`config.mk`:
```
export PLATFORM = ihp-sg13g2
export DESIGN_NAME = sa_tile_scheduler
export DESIGN_NICKNAME = d
export VERILOG_FILES = /design/src/rtl/accelerator_pkg.sv /design/src/rtl/sa_addr_gen.sv /design/src/rtl/sa_tile_scheduler.sv
export SDC_FILE = /design/constraint.sdc
export NUM_CORES = 1
export LEC_CHECK = 0
export ABC_AREA = 0
export BUFFER_PORTS_ARGS = -buffer_cell sg13g2_buf_2
export CORE_MARGIN = 22
export CORE_UTILIZATION = 37
export CTS_CLUSTER_DIAMETER = 30
export DETAILED_ROUTE_END_ITERATION = 12
export PLACE_DENSITY = 0.51
export SETUP_SLACK_MARGIN = 0.2
export SLEW_MARGIN = 15
export SYNTH_ARGS = -nofsm -noshare
export SYNTH_HDL_FRONTEND = slang
export SYNTH_HIERARCHICAL = 1
export SYNTH_SLANG_ARGS = --single-unit
```
`constraint.sdc`:
```
create_clock -name clk -period 6 [get_ports clk]
set_clock_uncertainty 0.1 [all_clocks]
set_input_delay 0.6 -clock clk [delete_from_list [all_inputs] [get_ports clk]]
set_output_delay 0.6 -clock clk [all_outputs]
set_load 0.02 [all_outputs]
```
`src/rtl/accelerator_pkg.sv`:
```
// accelerator_pkg: shared scheduler state encoding and systolic-array size defaults.
package accelerator_pkg;

    localparam int SA_ROWS_DEF = 4;
    localparam int SA_COLS_DEF = 4;

    localparam int ST_IDLE  = 0;
    localparam int ST_CHECK = 1;
    localparam int ST_CLEAR = 2;
    localparam int ST_FEED  = 3;
    localparam int ST_FLUSH = 4;
    localparam int ST_WRITE = 5;
    localparam int ST_NEXT  = 6;
    localparam int ST_DONE  = 7;

    typedef enum logic [7:0] {
        S_IDLE  = 8'b0000_0001,
        S_CHECK = 8'b0000_0010,
        S_CLEAR = 8'b0000_0100,
        S_FEED  = 8'b0000_1000,
        S_FLUSH = 8'b0001_0000,
        S_WRITE = 8'b0010_0000,
        S_NEXT  = 8'b0100_0000,
        S_DONE  = 8'b1000_0000
    } sa_sched_state_t;

endpackage

```
`src/rtl/sa_addr_gen.sv`:
```
// sa_addr_gen: incremental ifmap/weight operand addressing and the running ofmap write address.
module sa_addr_gen #(
    parameter int ADDR_W = 16
) (
    input  logic              clk,
    input  logic              rstn,
    input  logic              clr,
    input  logic              k_clr,
    input  logic              k_step,
    input  logic              n_step,
    input  logic              n_wrap,
    input  logic              wr_step,
    input  logic [ADDR_W-1:0] k_inc,
    output logic [ADDR_W-1:0] ifmap_addr,
    output logic [ADDR_W-1:0] weight_addr,
    output logic [ADDR_W-1:0] ofmap_addr
);

    logic [ADDR_W-1:0] i_base, w_base, k_off, o_cnt;

    always_ff @(posedge clk) begin
        if (!rstn || clr) begin
            i_base <= '0;
            w_base <= '0;
            k_off  <= '0;
            o_cnt  <= '0;
        end else begin
            k_off <= k_clr ? '0 : k_off + ADDR_W'(k_step);
            o_cnt <= o_cnt + ADDR_W'(wr_step);
            // n-tile wrap rewinds the weight base and moves to the next m-tile
            if (n_step) begin
                w_base <= n_wrap ? '0 : w_base + k_inc;
                i_base <= n_wrap ? i_base + k_inc : i_base;
            end
        end
    end

    assign ifmap_addr  = i_base + k_off;
    assign weight_addr = w_base + k_off;
    assign ofmap_addr  = o_cnt;

endmodule

```
`src/rtl/sa_tile_scheduler.sv`:
```
// sa_tile_scheduler: tiles an MxK by KxN multiply over the systolic array and sequences RAMs/array per tile.
// Optional busy-cycle counter on perf_cycles enabled by defining SA_SCHED_PERF_EN.
module sa_tile_scheduler
    import accelerator_pkg::*;
#(
    parameter int SA_ROWS = SA_ROWS_DEF,
    parameter int SA_COLS = SA_COLS_DEF,
    parameter int ADDR_W  = 16
) (
    input  logic                       clk,
    input  logic                       rstn,
    input  logic                       start,
    input  logic [31:0]                M,
    input  logic [31:0]                N,
    input  logic [31:0]                K,
    output logic                       busy,
    output logic                       sa_done,
    output logic                       ifmap_cs,
    output logic                       weight_cs,
    output logic [ADDR_W-1:0]          ifmap_addr,
    output logic [ADDR_W-1:0]          weight_addr,
    output logic                       sa_clear,
    output logic                       sa_valid_in,
    output logic                       ofmap_we,
    output logic [ADDR_W-1:0]          ofmap_addr,
    output logic [$clog2(SA_ROWS)-1:0] ofmap_row,
    input  logic                       ofmap_ready,
    output logic [31:0]                perf_cycles
);

    localparam int          RLOG      = $clog2(SA_ROWS);
    localparam int          CLOG      = $clog2(SA_COLS);
    localparam logic [31:0] FLUSH_LEN = 32'(SA_ROWS + SA_COLS - 1);
    localparam logic [31:0] ROW_LAST  = 32'(SA_ROWS - 1);

    sa_sched_state_t state, nxt;
    logic [31:0] m_q, n_q, k_q, tm, tn, mt, nt, cnt;
    logic        acc, n_wrap, last, zero;

    assign acc    = state[ST_IDLE] && start;
    assign n_wrap = nt == tn - 1;
    assign last   = n_wrap && mt == tm - 1;
    assign zero   = m_q == 0 || n_q == 0 || k_q == 0;

    always_comb begin
        nxt = state;
        unique case (state)
            S_IDLE:  nxt = start ? S_CHECK : S_IDLE;
            S_CHECK: nxt = zero ? S_DONE : S_CLEAR;
            S_CLEAR: nxt = S_FEED;
            S_FEED:  nxt = cnt == k_q - 1 ? S_FLUSH : S_FEED;
            S_FLUSH: nxt = cnt == FLUSH_LEN - 1 ? S_WRITE : S_FLUSH;
            S_WRITE: nxt = ofmap_ready && cnt == ROW_LAST ? S_NEXT : S_WRITE;
            S_NEXT:  nxt = last ? S_DONE : S_CLEAR;
            S_DONE:  nxt = S_IDLE;
            default: nxt = S_IDLE;
        endcase
    end

    always_ff @(posedge clk) begin
        if (!rstn) state <= S_IDLE;
        else       state <= nxt;
    end

    always_ff @(posedge clk) begin
        if (!rstn) begin
            {m_q, n_q, k_q, tm, tn, mt, nt, cnt} <= '0;
            sa_valid_in <= 1'b0;
        end else begin
            sa_valid_in <= ifmap_cs;
            // cnt is the per-state step: k in FEED, skew in FLUSH, row in WRITE
            cnt <= nxt != state ? '0 :
                   cnt + 32'(state[ST_FEED] || state[ST_FLUSH] || (state[ST_WRITE] && ofmap_ready));
            if (acc) begin
                m_q <= M;
                n_q <= N;
                k_q <= K;
                tm  <= 32'(({1'b0, M} + 33'(SA_ROWS - 1)) >> RLOG);
                tn  <= 32'(({1'b0, N} + 33'(SA_COLS - 1)) >> CLOG);
                mt  <= '0;
                nt  <= '0;
            end else if (state[ST_NEXT]) begin
                nt <= n_wrap ? '0 : nt + 1;
                mt <= mt + 32'(n_wrap);
            end
        end
    end

    assign busy      = !state[ST_IDLE];
    assign sa_done   = state[ST_DONE];
    assign ifmap_cs  = state[ST_FEED];
    assign weight_cs = state[ST_FEED];
    assign sa_clear  = state[ST_CLEAR];
    assign ofmap_we  = state[ST_WRITE] && ofmap_ready;
    assign ofmap_row = state[ST_WRITE] ? cnt[RLOG-1:0] : '0;

    sa_addr_gen #(.ADDR_W(ADDR_W)) u_addr (
        .clk        (clk),
        .rstn       (rstn),
        .clr        (acc),
        .k_clr      (state[ST_CLEAR]),
        .k_step     (state[ST_FEED]),
        .n_step     (state[ST_NEXT]),
        .n_wrap     (n_wrap),
        .wr_step    (ofmap_we),
        .k_inc      (k_q[ADDR_W-1:0]),
        .ifmap_addr (ifmap_addr),
        .weight_addr(weight_addr),
        .ofmap_addr (ofmap_addr)
    );

`ifdef SA_SCHED_PERF_EN
    always_ff @(posedge clk) begin
        if (!rstn || acc) perf_cycles <= '0;
        else if (busy)    perf_cycles <= perf_cycles + 1;
    end
`else
    assign perf_cycles = '0;
`endif

endmodule

```
# After elaboration in Yosys (flattened, before gate mapping)
# Index checks and enable logic that the tools add are counted.
dict set report op_classes {
  n_addsub 14
  eq_ne 13
  muxes 10
  bitwise 1
  n_reduce_logical 18
}
# cell count
set ops {}
lappend ops {{== test 32 bit} 3}
lappend ops {{zero test 32 bit} 3}
lappend ops {{adder 32 x 2 -> 33 bit, second input constant} 2}
lappend ops {{adder 16 bit} 4}
lappend ops {{adder 32 x 1 -> 32 bit} 2}
lappend ops {{subtractor 31 x 1 -> 32 bit, second input constant} 2}
lappend ops {{one-hot mux 8 bit (7 select lines)} 1}
lappend ops {{adder 16 x 1 -> 16 bit} 2}
lappend ops {{adder 32 x 1 -> 32 bit, second input constant} 1}
lappend ops {{== test 32 x 2 -> 1 bit, second input constant} 1}
lappend ops {{== test 32 x 3 -> 1 bit, second input constant} 1}
lappend ops {{2-to-1 mux 32 bit} 1}
lappend ops {{subtractor 32 x 1 -> 32 bit, second input constant} 1}
lappend ops {{2-to-1 mux 16 bit} 1}
lappend ops {{2-to-1 mux 8 bit} 2}
lappend ops {{== test 8 x 1 -> 1 bit, second input constant} 1}
lappend ops {{== test 8 x 2 -> 1 bit, second input constant} 1}
lappend ops {{== test 8 x 3 -> 1 bit, second input constant} 1}
lappend ops {{== test 8 x 4 -> 1 bit, second input constant} 1}
lappend ops {{== test 8 x 5 -> 1 bit, second input constant} 1}
lappend ops {{== test 8 x 6 -> 1 bit, second input constant} 1}
lappend ops {{== test 8 x 7 -> 1 bit, second input constant} 1}
lappend ops {{!= test 8 bit} 1}
lappend ops {{2-to-1 mux 7 bit} 1}
lappend ops {{9 further kinds} 20}
dict set report totals {
  reg_bits 327
  in_bits 100
  out_inout_bits 89
  word_cells 70
}

# Depth between registers and ports, before layout
# Gate-level depths: netlist of run 1.
dict set report logic_depth {
  depth_word 7
  ltp_mapped 20
  depth_no_buf 13
}

# Hierarchy
# The synthesis of run 1 kept the hierarchy.
# mod instances cells_per_inst area_each_um2 seq_area_each_um2
set modules_own_cells {}
lappend modules_own_cells {sa_tile_scheduler 1 2181 31622.6 12884.1}
lappend modules_own_cells {sa_addr_gen 1 771 10359.6 3135.3}

# Worst setup path after synthesis of run 1
# Ideal clock, no wire load.
dict set report synth_timing {
  path_kind {register to output}
  start {register u_addr.k_off[0]}
  end {output port ifmap_addr[14]}
  t_arrival_ns 1.953
  required_ns 5.300
  path_slack_ns 3.347
  stages_incl_launch_ff 14
  path_buffers 1
  cell_sequence {dfrbpq_1 -> buf_16 -> and2_2 -> a221oi_1 -> o21ai_1 -> and3_2 -> o21ai_1 -> a221oi_1 -> or4_1 -> and4_2 -> nor4_2 -> o21ai_1 -> nand2_1 -> xnor2_1}
}
dict set report synth_between {
  elab_chain_len 1
}
# item line
set synth_rtl {}
lappend synth_rtl {{start: declaration} sa_addr_gen.sv:19} ;# logic [ADDR_W-1:0] i_base, w_base, k_off, o_cnt;
lappend synth_rtl {{start signal: assignment} sa_addr_gen.sv:28} ;# k_off <= k_clr ? '0 : k_off + ADDR_W'(k_step);
lappend synth_rtl {{adder 16 bit} sa_addr_gen.sv:38} ;# assign ifmap_addr = i_base + k_off;
lappend synth_rtl {{end: declaration} sa_tile_scheduler.sv:20} ;# output logic [ADDR_W-1:0] ifmap_addr,
# No other way between the ends.

# Final worst setup path of run 1
# Same ends and word-level chain as after synthesis.

==> summary.md, run 1 <==
| Metric | Value |
|---|---|
| Status | `finished with violations` |
| Failing checks | `max-fanout violations` |
| Final nets | `approximately 3400` |
| Max-fanout violation count | `1` |
| Startpoint types | `flop` |
| Ratio of cells with drive above 1 in the final layout | `a little over a tenth` |
| Compound-gate portion of the synthesized area | `under 10%` |
| Mapped Avg Cell Area | `between 10 and 15 um^2` |
| Min Tclk post-route | `~3.4 ns` |
| Fmax | `between 0.2 and 0.3 GHz` |
| HPWL after detailed placement | `around 69 mm` |
| Worst-path clk slew | `approximately 0.020 ns` |
| RR Startpoint | `tn[0]` |
| Critical register-to-register path endpoint | `mt[17]` |
| Ranking of synthesized cells by area | `dfrbpq_1, xnor2_1, nand2_1, nor2_1, buf_1` |
| Die area | `between 100000 and 150000 um^2` |
| Num CTS Buffers | `around 130` |
| Setup bufs post-CTS | `0` |
| Tapcells | `0` |
| RSZ-0062 raised after global routing | `no` |
| Post-DP Area | `between 40000 and 50000 um^2` |
| Worst EP required | `roughly 5.3 ns` |
| Clk sinks | `approximately 330` |
| Initial antenna violation count | `0` |
| Type of destination of the critical path | `primary output` |
| Synth area leader | `dfrbpq_1` |
| Sequential element share of the synthesized area | `between 30% and 40%` |
| Syn. warnings | `4` |
| Fill cells | `6847` |
| Post-route ant nets | `0` |
| Final wirelength | `~86 mm` |
| # H-tree levels | `4` |
| Finished layout cell area | `between 40000 and 50000 um^2` |
| Yosys reg bits | `around 330` |
| XOR/XNOR Fraction of Synth Area | `11.6%` |
| Mux contribution to synthesized area | `under 10%` |
| WL/cell | `around 25 um` |
| Max-Cap Viols | `0` |
| Worst-Margin Slew | `around 0.47 ns` |
| Total grt overflow | `0` |
| Die width | `~380 um` |
| DRC | `0` |
| Vias post-DR | `~20000` |
| Vias in the first global route | `19800` |
| Post_cts resized | `0` |
| Final TNS setup | `0 ns` |
| Worst skew pair latency | `~0.36 ns` |
| Num rows | `~90` |
| Hold Violations, Final | `0` |
| First-pass GRT wire length | `approximately 130 mm` |
| Die height | `381 um` |
| GRT Total Usage | `between 7 and 8%` |
| Starting Density | `a little under two fifths` |
| Pwr Total | `0.00788 W` |
| Hold/Removal Path Class | `flop to flop` |
| Mapped Cells | `between 2000 and 3000` |
| Fin crit share | `between 50% and 60%` |
| P_leak | `4160 nW` |
| Most common cell in the netlist | `nand2_1` |
| # diodes | `0` |
| Largest family of logic cells by synthesized area | `simple AND/OR/NAND/NOR gates` |
| CP Max Fanout | `8` |
| Pwr Density | `roughly 160 nW/um^2` |
| Cell variety after synth | `43` |
| Drt initial violations | `750` |
| CP endpoint | `ifmap_addr[14]` |
| Setup Crit Path Kind | `flop to primary output` |
| Count of buffers from port buffering | `around 160` |
| Vias per inst | `~5.7` |
| Main synth FF type | `dfrbpq_1` |
| Layout Utilization | `between 40% and 50%` |
| R2R depth | `14` |
| Worst setup margin | `approximately 2.6 ns` |
| CTS Root Cell | `buf_16` |
| Syn-to-layout area delta | `18.2%` |
| Hold buffer count at CTS | `0` |
| R2r setup slk | `slightly below 3 ns` |
| Core area | `between 100000 and 150000 um^2` |
| CTS tree | `built` |
| Largest net degree at the start of global routing | `17` |
| Max VDD drop | `between 10 and 15 mV` |
| Worst slack at placement | `between 2 and 3 ns` |
| GPL Wtd Cong | `~0.54` |
| Setup violations, final | `0` |
| DRT Pass-1 Iters | `7` |
| Fin. max-slew vios | `0` |
| Rel. slew slack | `between 80 and 90%` |
| Mapped Area | `around 42000 um^2` |
| Share of the synthesized area in the top cell type | `38.2%` |
| Total I/O pin count | `189` |
| CP Launch Point | `u_addr/k_off[0]` |
| Post-synthesis simple-gate area fraction | `~28%` |
| Top cells by count, synth | `nand2_1, dfrbpq_1, nor2_1` |
| Longest Clk Path Bufs | `3` |
| Arr. time, crit path | `~2.7 ns` |
==> metrics by stage <==
stage	hold WS, ns	instances
floorplan	0.177	3308
global placement	0.186	3213
detailed placement	0.192	3213
CTS	0.198	3415
global route	0.207	3415
finish	0.196	3415
==> power by group <==
group,total [W],switching (W),internal (W)
clock,0.00436,0.00110,0.00326
combinational,0.000432,0.000273,0.000160
sequential,0.00309,0.0000496,0.00304
==> registers in the layout, summed over array words and instances, names as in the netlist <==
signal / cells
tm: 31
mt: 32
u_addr/k_off: 16
u_addr/w_base: 16
n_q: 32
nt: 32
k_q: 32
sa_valid_in: 1
u_addr/ofmap_addr: 16
m_q: 32
u_addr/i_base: 16
tn: 31
state: 8
cnt: 32
==> how the worst min path moves through the flow <==
stage	slack [ns]	from	depth (start not counted)	endpoint
2_1_floorplan	0.18	m_q[10]	2	m_q[10]
3_3_place_gp	0.19	m_q[22]	2	m_q[22]
5_1_grt	0.21	n_q[8]	2	n_q[8]
4_1_cts	0.20	n_q[8]	2	n_q[8]
3_5_place_dp	0.19	n_q[8]	2	n_q[8]
6_report	0.20	m_q[2]	2	m_q[2]
==> worst max-delay path, stage by stage (launching register included) <==
cell	delay, ns
dfrbpq_1	0.24
and2_2	0.14
a221oi_1	0.29
o21ai_1	0.17
and3_2	0.15
o21ai_1	0.15
a221oi_1	0.14
or4_1	0.28
and4_2	0.14
nor4_2	0.22
o21ai_1	0.10
nand2_1	0.06
xnor2_1	0.10
buf_2	0.13
==> cell families after synthesis <==
logic type	count (synthesis)
and+or+nand+nor	1338
other	3
DFF	327
muxes	25
AOI/OAI and AO/OA	422
buffers and inverters	502
xor gates and xnor gates	335
==> layer usage <==
metal / track usage [%] / share of wire (%) / wire length [um] / vias to the layer above
Metal2: 18.7 / 53 / 45800 / 8751
Metal5: 0 / 0.0081 / 7 / -
Metal4: 0 / 1.7 / 1510 / 2
Metal3: 12.9 / 45 / 39100 / 275
Metal1: - / - / - / 10500
==> layout make-up <==
class / instances / area [um^2] / area share, %
inverter: 82 / 450 / 0.907
clock buffer: 138 / 6060 / 12.2
clock inverter: 64 / 415 / 0.837
tie: 359 / 2610 / 5.25
sequential: 327 / 16000 / 32.3
timing repair buffer: 325 / 2640 / 5.32
multi-input combinational: 2120 / 21400 / 43.2
==> cells in the final DEF, fill, tap and decap left out, drive strengths merged, types with 97 or more instances in the layout <==
master / netlist / routed
xnor2: 187 / 187
buf: 420 / 463
inv: 82 / 146
nor3: 137 / 137
nand3: 97 / 97
a21oi: 202 / 202
dfrbpq: 327 / 327
nand2: 350 / 350
nor2: 307 / 307
tiehi: 2 / 327
o21ai: 135 / 135
xor2: 148 / 148
(Power assumes the default switching activity.)
==> run 2: changes to the inputs <==
--- a/config.mk
+++ b/config.mk
@@ -11,7 +11,7 @@
 export CORE_UTILIZATION = 37
 export CTS_CLUSTER_DIAMETER = 30
 export DETAILED_ROUTE_END_ITERATION = 12
-export PLACE_DENSITY = 0.51
+export PLACE_DENSITY = 0.53
 export SETUP_SLACK_MARGIN = 0.2
 export SLEW_MARGIN = 15
 export SYNTH_ARGS = -nofsm -noshare
==> constraint.sdc (replaced) <==
create_clock -name clk -period 2.7 [get_ports clk]
set_clock_uncertainty 0.1 [all_clocks]
set_input_delay 0.27 -clock clk [delete_from_list [all_inputs] [get_ports clk]]
set_output_delay 0.27 -clock clk [all_outputs]
set_load 0.02 [all_outputs]
==> run 2 against run 1 <==
The flow finishes with violations (max-fanout violations, negative setup slack). Global-route usage up 0.22 points. Total power up 130%. Wire length up 3.8%. Largest cell class unchanged. Highest routed layer unchanged. Sequential share of layout area down 1.7 points. Setup slack worse by 3.0 ns. Clock power up 130%. Core utilization up 2.4 points.
==> summary.md, run 2 (synthesized netlist as in run 1, its figures left out) <==
| Metric | Value |
|---|---|
| Hold/Removal Path Class | `input port to flop (was flop to flop)` |
| Setup Crit Path Kind | `flop to primary output (unchanged)` |
| Fin crit share | `112%` |
| Starting Density | `37.5% (unchanged)` |
| Die width | `381 um (unchanged)` |
| Worst EP required | `2.33 ns (was 5.30 ns)` |
| Worst setup margin | `-0.319 ns (was 2.64 ns)` |
| Status | `finished with violations (unchanged)` |
| HPWL after detailed placement | `70.4 mm (was 69.2 mm)` |
| P_leak | `4020 nW (was 4160 nW)` |
| Max-Cap Viols | `0 (unchanged)` |
| Core area | `112000 um^2 (unchanged)` |
| Pwr Density | `344 nW/um^2 (was 159 nW/um^2)` |
| Failing checks | `max-fanout violations, negative setup slack (was max-fanout violations)` |
| Die height | `381 um (unchanged)` |
| Drt initial violations | `935 (was 750)` |
| Crit path buf inv count | `20 (was 1)` |
| WL Metal2 | `47.9 mm (was 45.8 mm)` |
| R2R depth | `13 (was 14)` |
| Worst slack at placement | `0.108 ns (was 2.93 ns)` |
| Largest net degree at the start of global routing | `17 (unchanged)` |
| Count of buffers from port buffering | `156 (unchanged)` |
| Total grt overflow | `0 (unchanged)` |
| Max VDD drop | `8.15 mV (was 14.6 mV)` |
| Syn-to-layout area delta | `24.7% (was 18.2%)` |
| DRC | `0 (unchanged)` |
| Clk sinks | `327 (unchanged)` |
| Worst skew pair latency | `0.35 ns (was 0.36 ns)` |
| Worst-Margin Slew | `0.422 ns (was 0.465 ns)` |
| Most frequent cells in the layout | `nand2_1, tiehi, dfrbpq_1 (was nand2_1, dfrbpq_1, tiehi)` |
| Ratio of cells with drive above 1 in the final layout | `13.0% (was 10.7%)` |
| Fmax | `approximately 0.33 GHz` |
| Metal4 WL | `2.35 mm (was 1.51 mm)` |
| CP Launch Point | `u_addr/i_base[1] (was u_addr/k_off[0])` |
| Worst-path clk slew | `0.02 ns (about the same)` |
| Reg area | `16000 um^2 (about the same)` |
| Fin. max-slew vios | `0 (unchanged)` |
| Hold path startpoint | `M[28] (was m_q[2])` |
| Die area | `145000 um^2 (unchanged)` |
| Startpoint types | `flop (unchanged)` |
| Max-fanout violation count | `1 (unchanged)` |
| Metal3 routed WL | `39.4 mm (was 39.1 mm)` |
| Min Tclk post-route | `around 3 ns` |
| Final TNS setup | `-1.98 ns (was 0 ns)` |
| Num rows | `88 (unchanged)` |
| Fill cells | `6737 (was 6847)` |
| Layout Utilization | `46.8% (was 44.3%)` |
| CP Max Fanout | `3 (was 8)` |
| Slowest stage delay, CP | `0.18 ns (was 0.29 ns)` |
| Cell mode on critical path | `buf_1 (was o21ai_1)` |
| Final nets | `3635 (was 3444)` |
| Total I/O pin count | `189 (unchanged)` |
| First-pass GRT wire length | `138 mm (was 134 mm)` |
| DRT Pass-1 Iters | `5 (was 7)` |
| Num CTS Buffers | `126 (was 129)` |
| Arr. time, crit path | `2.65 ns (was 2.66 ns)` |
| Hold Violations, Final | `0 (unchanged)` |
| Most common cell after layout, fill and taps aside | `nand2_1 (unchanged)` |
| Setup violations, final | `13 (was 0)` |
| Type of destination of the critical path | `primary output (unchanged)` |
| RSZ-0062 raised after global routing | `yes (was no)` |
| # H-tree levels | `4 (unchanged)` |
| # diodes | `0 (unchanged)` |
| CTS Root Cell | `buf_16 (unchanged)` |
| Vias per inst | `5.67 (was 5.72)` |
| GPL Wtd Cong | `0.548 (was 0.541)` |
| Rel. slew slack | `83.2% (was 81.4%)` |
| CTS tree | `built (unchanged)` |
| GRT Total Usage | `7.97% (was 7.75%)` |
| Final wirelength | `89.7 mm (was 86.5 mm)` |
| Post-route ant nets | `0 (unchanged)` |
| WL/cell | `24.8 um (was 25.3 um)` |
| Vias in the first global route | `20500 (was 19800)` |
| Initial antenna violation count | `0 (unchanged)` |
| Tapcells | `0 (unchanged)` |
| WHS Path Cells | `3 (was 2)` |
| Crit-path leading delay family | `buffers and inverters (was simple AND/OR/NAND/NOR gates)` |
| Cell count along the critical path | `26 (was 13)` |
| Critical-path top delay cell | `dfrbpq_2 (was a221oi_1)` |
| Multi-input gate area | `21600 um^2 (was 21400 um^2)` |
| RR Startpoint | `k_q[2] (was tn[0])` |
| Longest Clk Path Bufs | `3 (unchanged)` |
| Vias post-DR | `20500 (was 19500)` |
| Highest Signal Layer | `Metal5 (unchanged)` |
[run 2: cell count changes in the layout (fill, tap and decap cells not counted), sizes merged]
cell,before,now
inv,146,143
dlygate4sd3,0,70
buf,463,600
[run 2: final timing paths]
check | end | slack [ns]
worst max-delay path | ifmap_addr[6] | -0.32
worst min-delay path | m_q[28] | 0.05
worst max register to register | u_addr/w_base[15] | 0.34
worst min register to register | n_q[21] | 0.20
[run 2: power by group]
part	total [W]	switching, W	internal, W
sequential	0.00687	0.000110	0.00676
clock	0.0101	0.00251	0.00759
combinational	0.00106	0.000629	0.000428
[run 2: layout make-up]
cell class	instances	share of cell area, %
Clock inverter	61	0.783
Tie cell	359	4.98
Multi-Input combinational cell	2120	41.3
Inverter	82	0.859
Timing Repair Buffer	519	9.28
Sequential cell	327	30.6
Clock buffer	151	12.2
[run 2: per-stage QoR]
step	instances	hold WS (ns)	instance area, um^2	total power [W]
6_report	3619	0.0535	52400	0.0180
3_5_place_dp	3257	0.191	43500	0.00788
3_3_place_gp	3257	0.184	43500	0.00786
5_1_grt	3619	0.00412	52400	0.0185
4_1_cts	3579	0.00173	51800	0.0181
2_1_floorplan	3308	0.177	44600	0.00764
[run 2: worst reg2reg max path: cells and delay by family, from the launching register on]
family | cells | stage delay [ns]
flip-flops | 1 | 0.24
multiplexers | 1 | 0.18
AND/OR/NAND/NOR | 5 | 0.73
buffers and inverters | 1 | 0.14
XOR/XNOR | 1 | 0.10
AO/OA/AOI/OAI | 5 | 0.75
[run 2: metal layers]
layer / up-vias / GRT usage (%)
Metal3: 437 / 12.7
Metal4: 2 / 0.199
Metal1: 10900 / -
Metal2: 9181 / 19.7
Metal5: - / 0
[run 2: timing repair]
action                     4_1_cts  5_1_grt
pin swaps                       28       61
hold endpoints to repair        68        2
gates cloned                     0        0
setup buffers                   42       38
gates resized for setup         24       44
hold buffers                    68        2
setup endpoints to repair       57      110
==> run 3: changes to the inputs <==
--- a/config.mk
+++ b/config.mk
@@ -7,8 +7,9 @@
 export LEC_CHECK = 0
 export ABC_AREA = 0
 export BUFFER_PORTS_ARGS = -buffer_cell sg13g2_buf_2
-export CORE_MARGIN = 22
+export CORE_MARGIN = 18
 export CORE_UTILIZATION = 37
+export CTS_BUF_LIST = sg13g2_buf_8 sg13g2_buf_16
 export CTS_CLUSTER_DIAMETER = 30
 export DETAILED_ROUTE_END_ITERATION = 12
 export PLACE_DENSITY = 0.53
==> run 3 against run 2 <==
The flow still finishes with violations (max-fanout violations, negative setup slack). Wire length rose by 1.1%. Non-clock buffer count rose by 32. Sequential cell count did not move. Critical path depth fell by 2. Setup slack improved by 0.12 ns. First-iteration DRC count rose by 35%. Via count rose by 0.86%. Largest cell class unchanged.
==> summary.md, run 3 (synthesized netlist as in run 1, its figures left out) <==
| Metric | Value |
|---|---|
| RSZ-0062 raised after global routing | `yes (unchanged)` |
| Worst-Margin Slew | `0.473 ns (was 0.422 ns)` |
| Longest Clk Path Bufs | `3 (unchanged)` |
| Worst slack at placement | `0.106 ns (was 0.108 ns)` |
| Setup Crit Path Kind | `flop to primary output (unchanged)` |
| Vias in the first global route | `20700 (was 20500)` |
| CP Max Fanout | `4 (was 3)` |
| P_leak | `4020 nW (about the same)` |
| Fin crit share | `107% (was 112%)` |
| Hold Violations, Final | `0 (unchanged)` |
| Die height | `373 um (was 381 um)` |
| CTS tree | `built (unchanged)` |
| First-pass GRT wire length | `139 mm (was 138 mm)` |
| Post-route ant nets | `0 (unchanged)` |
| Largest net degree at the start of global routing | `17 (unchanged)` |
| Max VDD drop | `15.3 mV (was 8.15 mV)` |
| Initial antenna violation count | `1 (was 0)` |
| Type of destination of the critical path | `primary output (unchanged)` |
| Core area | `112000 um^2 (unchanged)` |
| Num rows | `88 (unchanged)` |
| DRC | `0 (unchanged)` |
| GRT Total Usage | `8.35% (was 7.97%)` |
| Status | `finished with violations (unchanged)` |
| Clk sinks | `327 (unchanged)` |
| WL/cell | `24.9 um (was 24.8 um)` |
| Fin. max-slew vios | `0 (unchanged)` |
| Most common cell after layout, fill and taps aside | `nand2_1 (unchanged)` |
| Die width | `373 um (was 381 um)` |
| Worst skew pair latency | `0.36 ns (was 0.35 ns)` |
| Setup violations, final | `5 (was 13)` |
| R2r setup slk | `0.37 ns (was 0.34 ns)` |
| Fmax | `0.345 GHz (was 0.331 GHz)` |
| Num CTS Buffers | `127 (was 126)` |
| Total grt overflow | `0 (unchanged)` |
| Starting Density | `37.5% (unchanged)` |
| GPL Wtd Cong | `0.553 (was 0.548)` |
| Max-fanout violation count | `1 (unchanged)` |
| # H-tree levels | `4 (unchanged)` |
| Hold/Removal Path Class | `input port to flop (unchanged)` |
| Ratio of cells with drive above 1 in the final layout | `13.3% (was 13.0%)` |
| Grt Metal4 use | `0.136% (was 0.199%)` |
| Tapcells | `0 (unchanged)` |
| Arr. time, crit path | `2.53 ns (was 2.65 ns)` |
| Startpoint types | `flop (unchanged)` |
| Max-Cap Viols | `0 (unchanged)` |
| Most frequent cells in the layout | `nand2_1, tiehi, dfrbpq_1 (unchanged)` |
| Metal3 usage | `13.4% (was 12.7%)` |
| Die area | `139000 um^2 (was 145000 um^2)` |
| HPWL after detailed placement | `70.0 mm (was 70.4 mm)` |
| Final nets | `3668 (was 3635)` |
| Failing checks | `max-fanout violations, negative setup slack (unchanged)` |
| Min Tclk post-route | `2.90 ns (was 3.02 ns)` |
| Rel. slew slack | `81.1% (was 83.2%)` |
| Worst EP required | `2.33 ns (about the same)` |
| Drt initial violations | `1265 (was 935)` |
| CTS Root Cell | `buf_16 (unchanged)` |
| Pwr Density | `339 nW/um^2 (was 344 nW/um^2)` |
| Vias post-DR | `20700 (was 20500)` |
| DRT Pass-1 Iters | `5 (unchanged)` |
| Final wirelength | `90.7 mm (was 89.7 mm)` |
| Fill cells | `6683 (was 6737)` |
| Pwr Total | `0.0179 W (was 0.0180 W)` |
| Busiest grt layer | `Metal2 (unchanged)` |
| Worst-path clk slew | `0.02 ns (about the same)` |
| Syn-to-layout area delta | `25.4% (was 24.7%)` |
| # diodes | `0 (unchanged)` |
| Worst setup margin | `-0.196 ns (was -0.319 ns)` |
| Metal2 global-route usage | `20.5% (was 19.7%)` |
| Count of buffers from port buffering | `156 (unchanged)` |
| Total I/O pin count | `189 (unchanged)` |
| Vias per inst | `5.67 (about the same)` |
## run 3: cell types whose count changed in the layout (fill, tap and decap cells not counted), sizes merged
cell         delta
dlygate4sd3    +16
buf             +9
inv             +4
## run 3: critical path, stage by stage (launching register included)
cell and delay [ns]:
dfrbpq_2 0.19, buf_1 0.08, and2_2 0.11, a221oi_1 0.04, buf_2 0.12, o21ai_1 0.13
and3_2 0.18, o21ai_1 0.09, buf_1 0.09, buf_1 0.06, buf_2 0.07, buf_2 0.07
buf_2 0.08, buf_2 0.07, buf_2 0.07, buf_2 0.07, buf_2 0.07, buf_2 0.07
buf_1 0.06, buf_2 0.08, a21oi_2 0.07, o21ai_1 0.06, nand2b_1 0.06, xnor2_1 0.09
buf_2 0.13
## run 3: path summary, 6_finish.rpt
| path | from | end | cells past startpoint |
|---|---|---|---|
| hold / removal | rstn | state[0] | 2 |
| setup reg to reg | k_q[2] | u_addr/w_base[15] | 15 |
| hold reg to reg | m_q[2] | m_q[2] | 2 |
| setup / recovery | u_addr/k_off[1] | ifmap_addr[8] | 24 |
## run 3: metal layers
layer	wire length (um)	share of wire [%]
Metal5	81	0.089
Metal4	2870	3.2
Metal3	39300	43
Metal2	48400	53
## run 3: area by class of cell
type                       count  area [um^2]  share of cell area, %
sequential                   327        16000                   30.5
tie                          359         2610                   4.95
inverter                      82          450                  0.855
clock buffer                 144         6210                   11.8
clock inverter                65          423                  0.803
timing repair buffer         551         5230                   9.95
multi-input combinational   2120        21700                   41.2
## run 3: power by group
part	switching, W	internal, W
sequential	0.000112	0.00676
clock	0.00249	0.00740
combinational	0.000641	0.000451
total	0.00325	0.0146
## run 3: stage by stage
step	std cells	hold slack [ns]	TNS, ns	area [um^2]	util [%]
floorplan	3308	0.177	0	44600	-
global placement	3262	0.183	0	43500	38.9
detailed placement	3262	0.190	0	43500	38.9
CTS	3579	0.000266	-0.688	51700	46.2
global route	3648	0.00458	-3.10	52600	47.0
finish	3648	0.0583	-0.818	52600	47.0
## run 3: repair_timing
action	4_1_cts	5_1_grt
endpoints found under the setup margin	55	130
resized for setup	22	75
setup buffers	39	52
pin swaps	39	58
hold endpoints to repair	69	19
hold buffers	69	17
